## src/rtl/me_ref_row_feeder_if.sv

```systemverilog
// Reference-row feeder bus: job control, reference memory port and packed row output.
`timescale 1ns/1ps
interface me_ref_row_feeder_if #(
    parameter int ADDR_W = 16
);
    logic              start_i;
    logic [ADDR_W-1:0] base_addr_i;
    logic              busy_o;
    logic              done_o;
    logic              mem_rd_en_o;
    logic [ADDR_W-1:0] mem_addr_o;
    logic [63:0]       mem_rdata_i;
    logic [183:0]      data_out;
    logic              data_valid_o;

    modport master (
        output start_i, base_addr_i, mem_rdata_i,
        input  busy_o, done_o, mem_rd_en_o, mem_addr_o,
        input  data_out, data_valid_o
    );

    modport slave (
        input  start_i, base_addr_i, mem_rdata_i,
        output busy_o, done_o, mem_rd_en_o, mem_addr_o,
        output data_out, data_valid_o
    );
endinterface

```

## src/rtl/me_ref_row_feeder.sv

```systemverilog
// Fetches search-area rows as three 64-bit words and packs them into 184-bit rows.
`timescale 1ns/1ps
module me_ref_row_feeder #(
    parameter int ADDR_W      = 16,
    parameter int NUM_ROWS    = 23,
    parameter int LINE_STRIDE = 8
) (
    input logic clk_i,
    input logic rst_n_i,
    me_ref_row_feeder_if.slave bus
);
    typedef enum logic [1:0] {IDLE, FETCH, DRAIN} state_t;

    localparam logic [7:0]        LAST_ROW = 8'(NUM_ROWS - 1);
    localparam logic [ADDR_W-1:0] STRIDE   = ADDR_W'(LINE_STRIDE);

    state_t            state;
    logic [7:0]        row;
    logic [1:0]        word;
    logic [ADDR_W-1:0] row_addr;
    logic              rd_q;
    logic [1:0]        wsel_q;
    logic [63:0]       stage0;
    logic [63:0]       stage1;
    logic              last_rd;
    logic [1:0]        word_nxt;

    assign last_rd  = (row == LAST_ROW) && (word == 2'd2);
    assign word_nxt = word + 2'd1;

    always_ff @(posedge clk_i or negedge rst_n_i) begin
        if (!rst_n_i) begin
            state            <= IDLE;
            row              <= '0;
            word             <= '0;
            row_addr         <= '0;
            rd_q             <= 1'b0;
            wsel_q           <= '0;
            stage0           <= '0;
            stage1           <= '0;
            bus.busy_o       <= 1'b0;
            bus.done_o       <= 1'b0;
            bus.mem_rd_en_o  <= 1'b0;
            bus.mem_addr_o   <= '0;
            bus.data_out     <= '0;
            bus.data_valid_o <= 1'b0;
        end else begin
            bus.done_o       <= 1'b0;
            bus.data_valid_o <= 1'b0;
            // rd_q/wsel_q tag the read data that arrives in the following cycle
            rd_q             <= bus.mem_rd_en_o;
            wsel_q           <= word;

            if (rd_q) begin
                unique case (wsel_q)
                    2'd0: stage0 <= bus.mem_rdata_i;
                    2'd1: stage1 <= bus.mem_rdata_i;
                    default: begin
                        bus.data_out     <= {bus.mem_rdata_i[55:0], stage1, stage0};
                        bus.data_valid_o <= 1'b1;
                    end
                endcase
            end

            case (state)
                IDLE: begin
                    if (bus.start_i) begin
                        state           <= FETCH;
                        bus.busy_o      <= 1'b1;
                        bus.mem_rd_en_o <= 1'b1;
                        bus.mem_addr_o  <= bus.base_addr_i;
                        row_addr        <= bus.base_addr_i;
                        row             <= '0;
                        word            <= '0;
                    end
                end
                FETCH: begin
                    if (last_rd) begin
                        bus.mem_rd_en_o <= 1'b0;
                        state           <= DRAIN;
                    end else if (word == 2'd2) begin
                        word           <= '0;
                        row            <= row + 8'd1;
                        row_addr       <= row_addr + STRIDE;
                        bus.mem_addr_o <= row_addr + STRIDE;
                    end else begin
                        word           <= word_nxt;
                        bus.mem_addr_o <= row_addr + ADDR_W'(word_nxt);
                    end
                end
                DRAIN: begin
                    // Only the final row can be emitted while draining
                    if (bus.data_valid_o) begin
                        state      <= IDLE;
                        bus.busy_o <= 1'b0;
                        bus.done_o <= 1'b1;
                    end
                end
                default: state <= IDLE;
            endcase
        end
    end
endmodule

```

## src/flat_wrapper.sv

```systemverilog
// flat-port wrapper written by rule: the top's interface ports become plain ports
module me_ref_row_feeder_flat 
#(
    parameter int ADDR_W      = 16,
    parameter int NUM_ROWS    = 23,
    parameter int LINE_STRIDE = 8
)
  (clk_i, rst_n_i, bus_start_i, bus_base_addr_i, bus_mem_rdata_i, bus_busy_o, bus_done_o, bus_mem_rd_en_o, bus_mem_addr_o, bus_data_out, bus_data_valid_o);
  me_ref_row_feeder_if #(.ADDR_W(ADDR_W)) bus_i ();
  input logic clk_i;
  input logic rst_n_i;
  input wire logic [$bits(bus_i.start_i)-1:0] bus_start_i;
  input wire logic [$bits(bus_i.base_addr_i)-1:0] bus_base_addr_i;
  input wire logic [$bits(bus_i.mem_rdata_i)-1:0] bus_mem_rdata_i;
  output wire logic [$bits(bus_i.busy_o)-1:0] bus_busy_o;
  output wire logic [$bits(bus_i.done_o)-1:0] bus_done_o;
  output wire logic [$bits(bus_i.mem_rd_en_o)-1:0] bus_mem_rd_en_o;
  output wire logic [$bits(bus_i.mem_addr_o)-1:0] bus_mem_addr_o;
  output wire logic [$bits(bus_i.data_out)-1:0] bus_data_out;
  output wire logic [$bits(bus_i.data_valid_o)-1:0] bus_data_valid_o;
  assign bus_i.start_i = bus_start_i;
  assign bus_i.base_addr_i = bus_base_addr_i;
  assign bus_i.mem_rdata_i = bus_mem_rdata_i;
  assign bus_busy_o = bus_i.busy_o;
  assign bus_done_o = bus_i.done_o;
  assign bus_mem_rd_en_o = bus_i.mem_rd_en_o;
  assign bus_mem_addr_o = bus_i.mem_addr_o;
  assign bus_data_out = bus_i.data_out;
  assign bus_data_valid_o = bus_i.data_valid_o;
  me_ref_row_feeder #(.ADDR_W(ADDR_W), .NUM_ROWS(NUM_ROWS), .LINE_STRIDE(LINE_STRIDE)) u_core (.clk_i(clk_i), .rst_n_i(rst_n_i), .bus(bus_i));
endmodule
```

## config.mk

```make
export PLATFORM = asap7
export DESIGN_NAME = me_ref_row_feeder_flat
export DESIGN_NICKNAME = d
export VERILOG_FILES = /design/src/rtl/me_ref_row_feeder_if.sv /design/src/rtl/me_ref_row_feeder.sv /design/src/flat_wrapper.sv
export SDC_FILE = /design/constraint.sdc
export NUM_CORES = 1
export LEC_CHECK = 0
export ABC_AREA = 1
export BUFFER_PORTS_ARGS = -buffer_cell BUFx2_ASAP7_75t_R
export CORE_ASPECT_RATIO = 0.6
export CORE_UTILIZATION = 62
export CORNER = BC
export DETAILED_ROUTE_END_ITERATION = 12
export PLACE_DENSITY = 0.95
export SYNTH_ARGS = -nofsm -noshare
export SYNTH_HDL_FRONTEND = slang
export SYNTH_SLANG_ARGS = --single-unit
```

## constraint.sdc

```tcl
# times in ps, capacitances in fF
create_clock -name clk_i -period 308 [get_ports clk_i]
set_clock_uncertainty 5 [all_clocks]
set_input_delay 46.2 -clock clk_i [delete_from_list [all_inputs] [get_ports clk_i]]
set_output_delay 46.2 -clock clk_i [all_outputs]
set_load 2 [all_outputs]
```

Word-level counts from Yosys, hierarchy flattened
Index checks and enable logic that the tools add are counted.
{ "totals": {"out_inout_bits": 204, "inputBits": 83, "register_bits": 363, "elab_cells": 71} }
{ "classes": {"n_bitwise": 1, "reduce_logical": 14, "addsub": 4, "mux": 28, "eq_ne": 10} }
{ "op_table": {"columns": ["operator", "n"], "rows": [
  ["16-bit 2-to-1 mux", 5],
  ["16-bit case mux with 2 select lines", 2],
  ["8-bit 2-to-1 mux", 3],
  ["16-bit by 2-bit adder with 16-bit output", 1],
  ["16-bit by 4-bit adder with 16-bit output, second input constant", 1],
  ["8-bit case mux with 2 select lines", 1],
  ["2-bit 2-to-1 mux", 6],
  ["3-bit AND reduction", 4],
  ["8-bit by 1-bit adder with 8-bit output, second input constant", 1],
  ["8-bit by 5-bit equality test with 1-bit output, second input constant", 1],
  ["1-bit 2-to-1 mux", 7],
  ["2-bit by 1-bit inequality test with 1-bit output, second input constant", 3],
  ["2-bit case mux with 3 select lines", 1],
  ["2-bit AND reduction", 3],
  ["2-bit by 1-bit equality test with 1-bit output, second input constant", 2],
  ["2-bit equality test, second input constant", 2],
  ["2-bit zero test", 2],
  ["2-bit inequality test, second input constant", 2],
  ["1-bit case mux with 2 select lines", 2],
  ["2-bit case mux with 2 select lines", 1],
  ["4-bit AND reduction", 1],
  ["2-bit nonzero test", 2],
  ["2-bit by 1-bit adder with 2-bit output, second input constant", 1],
  ["2-bit OR reduction", 1],
  ["2 further kinds", 2]
]} }

Depth between registers and ports, before layout
{ "logic_depth": {"ltp_word": 5, "depth_mapped": 10, "depth_no_buf": 9} }

Least setup slack after synthesis
Ideal clock, no wire load.
{ "synth_path": {"path_kind": "register -> register", "start": "register u_core.word[0]", "end": "register u_core.bus.mem_addr_o[11] (netlist name)", "n_path_buf": 0, "setup_ps": 15.3, "slack_ps": 101.3, "period_less_slack_ps": 206.7, "arrival_time_ps": 186.4, "required_time_ps": 287.7, "stages_incl_launch_ff": 8, "cell_sequence": "DFFASRHQNx1 NAND2x1 OAI21x1 OAI21x1 INVx2 NAND2x1 NAND3x1 AOI22x1"} }
{ "synth_between": {"elab_chain_cells": 5, "elab_cells_between_ends": 9, "classes_between": "2 x add/sub; 2 x eq/ne; 3 x mux; 2 x reduce/logical"} }
{ "synth_rtl": {"columns": ["element", "line_no", "rtl"], "rows": [
  ["from (decl)", "me_ref_row_feeder.sv:19", "logic [1:0] word;"],
  ["from (signal assigned)", "me_ref_row_feeder.sv:87", "word <= word_nxt;"],
  ["2-bit by 1-bit adder with 2-bit output", "me_ref_row_feeder.sv:29", "assign word_nxt = word + 2'd1;"],
  ["16-bit by 2-bit adder with 16-bit output", "me_ref_row_feeder.sv:88", "bus.mem_addr_o <= row_addr + ADDR_W'(word_nxt);"],
  ["16-bit 2-to-1 mux", "me_ref_row_feeder.sv:81", "end else if (word == 2'd2) begin"],
  ["16-bit 2-to-1 mux", "me_ref_row_feeder.sv:78", "if (last_rd) begin"],
  ["16-bit case mux with 2 select lines", "me_ref_row_feeder.sv:65", "case (state)"]
]} }
Several ways; a longest one is shown, not always the timed one. The select of a mux whose other input is x is not followed.
A chain may end at the register's enable or synchronous reset.

Worst setup path after layout
{ "layout_path": {"start": "register u_core.state[1]", "end": "register u_core.row_addr[12]"} }
{ "layout_between": {"elab_chain_cells": 3, "elab_cells_between_ends": 8, "classes_between": "4 x eq/ne; 1 x mux; 3 x reduce/logical"} }
{ "layout_rtl": {"columns": ["element", "line_no", "rtl"], "rows": [
  ["from (decl)", "me_ref_row_feeder.sv:17", "state_t state;"],
  ["from (signal assigned)", "me_ref_row_feeder.sv:33", "state <= IDLE;"],
  ["from (signal assigned)", "me_ref_row_feeder.sv:68", "state <= FETCH;"],
  ["from (signal assigned)", "me_ref_row_feeder.sv:80", "state <= DRAIN;"],
  ["2-bit by 1-bit equality test with 1-bit output / 2-bit zero test (equally long branches)", "me_ref_row_feeder.sv:65", null],
  ["2-bit by 1-bit inequality test with 1-bit output (no line) (tied with other cells)", null, null],
  ["4-bit AND reduction (no line)", null, null],
  ["to (signal assigned)", "me_ref_row_feeder.sv:72", "row_addr <= bus.base_addr_i;"],
  ["to (signal assigned)", "me_ref_row_feeder.sv:84", "row_addr <= row_addr + STRIDE;"],
  ["to (decl)", "me_ref_row_feeder.sv:20", "logic [ADDR_W-1:0] row_addr;"]
]} }
Several ways; a longest one is shown, not always the timed one.

==> impl_metrics.csv <==
group,metric,value,unit
cells_and_area,drive_above_1_share,0.215,
min_path,hp-class,"input pin to flop",
place,io_buffer_count,286,
clock_tree,clkSinkCount,363,
sta,fin_crit,263,ps
global_routing,grt_max_degree,66,
setup_path,crit_path_top_delay_cell,"DFFASRHQNx1",
pwr,power_switching,0.873,mW
logic_synthesis,synth_seq_cells,363,
logic_synthesis,synth.distinct_cells,32,
drt,drt_wl_total,5340,um
pwr,swShare,0.283,
cells_and_area,fin_nets,2592,
clock_tree,clock_latency,66,ps
floorplan,io_pins,287,
drt,routedWlPerCell,2.01,um
global_routing,grt_overflow,0,
global_routing,grt_use_total,0.130,
pwr,power_leakage,137,nW
drt,drc_errors,0,
pwr,p_int,2.21,mW
setup_path,critical_path_arrival,308,ps
sta,hold_violations,0,
logic_synthesis,ys_warn_count,1,
setup_path,crit_path_end_kind,"flop",
pwr,p_seq_frac,0.486,
global_routing,grt_pass1_vias,16100,
logic_synthesis,syn_avg_cell_area,0.139,um2
logic_synthesis,yosys_most_used_dff,"DFFASRHQNx1",
setup_path,critPathRequiredTime,353,ps
clock_tree,path_clk_slew,16,ps
clock_tree,root_buffer,"BUFx8",
run_status,outcome,"finished, final reports clean",
place,gp_routability_congestion,0.600,
setup_path,crit_path_start_kind,"flop",
job,cap_violations,0,
cells_and_area,finalInstanceArea,299,um2
global_routing,grt_pass1_wl,8270,um
drt,drtPass1Iterations,5,
sta,fmax,3800,MHz
drt,initialDrtViolationCount,583,
setup_path,crit_chain,"INVx1, NOR2x2, OAI21x1, AO21x2, BUFx6f, NAND2x1, OA21x2",
cells_and_area,area_growth,21.5,%
floorplan,core-area,389,um2
drt,vias,17400,
drt,ant_nets,0,
floorplan,die_w,27.7,um
pwr,p_comb_frac,0.136,
sta,relSlewSlack,0.497,
logic_synthesis,synthArstFlopShare,1.00,
logic_synthesis,syn_inst,1772,
logic_synthesis,ys_seq_area_frac,0.558,
clock_tree,cts-htree-levels,1,
place,dpl_cell_area,284,um2
setup_path,critPathMaxStageDelay,52,ps
clock_tree,cts_tree,"done",
drt,vias_per_cell,6.54,
setup_path,path_max_fanout,18,
setup_path,path_class,"flop to flop",
clock_tree,cts_max_path_buffers,3,
clock_tree,cts_inserted_buffers,17,
pwr,power_per_cell_area,10300,nW/um2
place,dp_hpwl,3770,um
logic_synthesis,netlist_area,246,um2
pwr,peakVddDrop,0.00744,V
cells_and_area,antenna_cells,0,
floorplan,die-area,484,um2
floorplan,die_height,17.4,um
sta,post-route-period-util,0.854,
sta,slew_violations,0,
sta,tns,0,ps
sta,worstMarginPinSlew,161,ps
cells_and_area,fillers,1546,
pwr,p_clk_frac,0.378,
sta,finalSetupViolations,0,
sta,rsz0062_at_grt,"false",
floorplan,start_util,0.634,
floorplan,num_rows,56,
## per-layer routing
metal | GRT usage | wire length [um]
M4 | 0.0458 | 848
M7 | 0 | 0
M2 | 0.300 | 1640
M6 | 0 | 0
M5 | 0.0216 | 179
M3 | 0.273 | 2670
## timing repair
action / in CTS / in global routing
resized for setup: 0 / 0
hold buffers: 101 / 16
setup buffers: 0 / 0
hold endpoints to repair: 153 / 16
## Yosys cell counts, types with 2 or more instances
cell | number | area (um2)
BUFx4f | 2 | 0.233
BUFx6f | 3 | 0.437
NOR3x1 | 3 | 0.481
NAND2x1 | 55 | 4.81
BUFx12f | 4 | 1.05
AO21x1 | 342 | 29.9
INVx3 | 3 | 0.219
AOI21x1 | 20 | 2.33
INVx2 | 4 | 0.233
BUFx2 | 73 | 5.32
NOR2x1 | 363 | 31.8
OAI21x1 | 25 | 2.92
BUFx3 | 2 | 0.175
AND2x2 | 17 | 1.49
DFFASRHQNx1 | 363 | 138
NOR2x2 | 6 | 0.875
INVx1 | 423 | 18.5
AND3x1 | 10 | 0.875
OA21x2 | 14 | 1.43
NAND3x1 | 9 | 1.44
NAND2x2 | 9 | 1.31
XOR2x2 | 12 | 1.92
## power by group through the flow
stage               logic, mW  clock network (mW)  registers, mW
CTS                     0.409                1.16           1.50
floorplan               0.235                   0           1.53
detailed placement      0.379                   0           1.53
global route            0.441                1.21           1.50
finish                  0.419                1.16           1.50
global placement        0.374                   0           1.53
## layout make-up
type,count,area (um2),area share
multi-input combinational,893,82.7,0.276
clock buffer,25,6.33,0.0211
clock inverter,4,0.335,0.00112
inverter,431,19.1,0.0637
tap,141,4.11,0.0137
sequential,363,138,0.460
tie,363,15.9,0.0530
timing repair buffer,440,33.4,0.111
## placed cells by master (no fill, tap or decap), types with 10 or more instances in the layout
cell type / n
XOR2x2: 12
AND3x1: 10
NAND2x2: 11
DFFASRHQNx1: 363
AOI21x1: 20
BUFx16f: 14
BUFx3: 26
OA21x2: 14
OAI21x1: 25
BUFx2: 404
BUFx6f: 11
NOR2x1: 362
NAND2x1: 53
AO21x1: 342
AND2x2: 17
INVx1: 423
TIEHIx1: 363
## cell families (layout without fill, tap and decap cells)
group,count (synthesis),in the layout,synth area share
DFF,363,363,0.558
and+or+nand+nor,475,475,0.176
xor gates and xnor gates,13,13,0.00846
other,1,363,0.000177
buffers and inverters,515,900,0.107
AOI/OAI and AO/OA,405,405,0.151
## state kept, by name, indices dropped and copies added (netlist names), 2 cells and up
signal and cells:
u_core.state 2, u_core.bus.mem_addr_o 16, u_core.row 8, u_core.row_addr 16, u_core.stage0 64, u_core.wsel_q 2, u_core.word 2, u_core.bus.data_out 184
u_core.stage1 64
## per-stage QoR
| stage | utilization | setup slack [ps] | std cells | total power [mW] | hold slack, ps |
|---|---|---|---|---|---|
| final | 0.770 | 44.9 | 2660 | 3.08 | 3.19 |
| after global routing | 0.770 | 42.2 | 2660 | 3.15 | 0.0822 |
| after CTS | 0.767 | 52.4 | 2644 | 3.07 | 0.000867 |
| after detailed placement | 0.731 | 57.0 | 2514 | 1.91 | 33.9 |
| after global placement | 0.731 | 60.9 | 2514 | 1.90 | 35.1 |
| after floorplan | - | 101 | 2134 | 1.76 | 24.3 |
## final timing paths
| path | from | to | slack [ps] | cells after the start |
|---|---|---|---|---|
| min | bus_base_addr_i[3] | u_core.bus.mem_addr_o[3]$_DFFE_PN0P_ | 3 | 4 |
| max reg2reg | u_core.state[1]$_DFFE_PN0P_ | u_core.row_addr[12]$_DFFE_PN0P_ | 45 | 7 |
| min reg2reg | u_core.bus.busy_o$_DFFE_PN0P_ | u_core.bus.busy_o$_DFFE_PN0P_ | 34 | 1 |
| max | u_core.state[1]$_DFFE_PN0P_ | u_core.row_addr[12]$_DFFE_PN0P_ | 45 | 7 |
| min in group asynchronous | rst_n_i | u_core.stage1[44]$_DFFE_PN0P_ | 4 | 3 |
| max in group asynchronous | rst_n_i | u_core.bus.data_out[146]$_DFFE_PN0P_ | 184 | 4 |
## critical path: cells and delay by family, from the launching register on
family | cells | cell delay (ps)
AOI/OAI and AO/OA | 3 | 86
buffers and inverters | 2 | 46
DFF | 1 | 52
and+or+nand+nor | 2 | 42
Power figures use the tool's default switching activity.
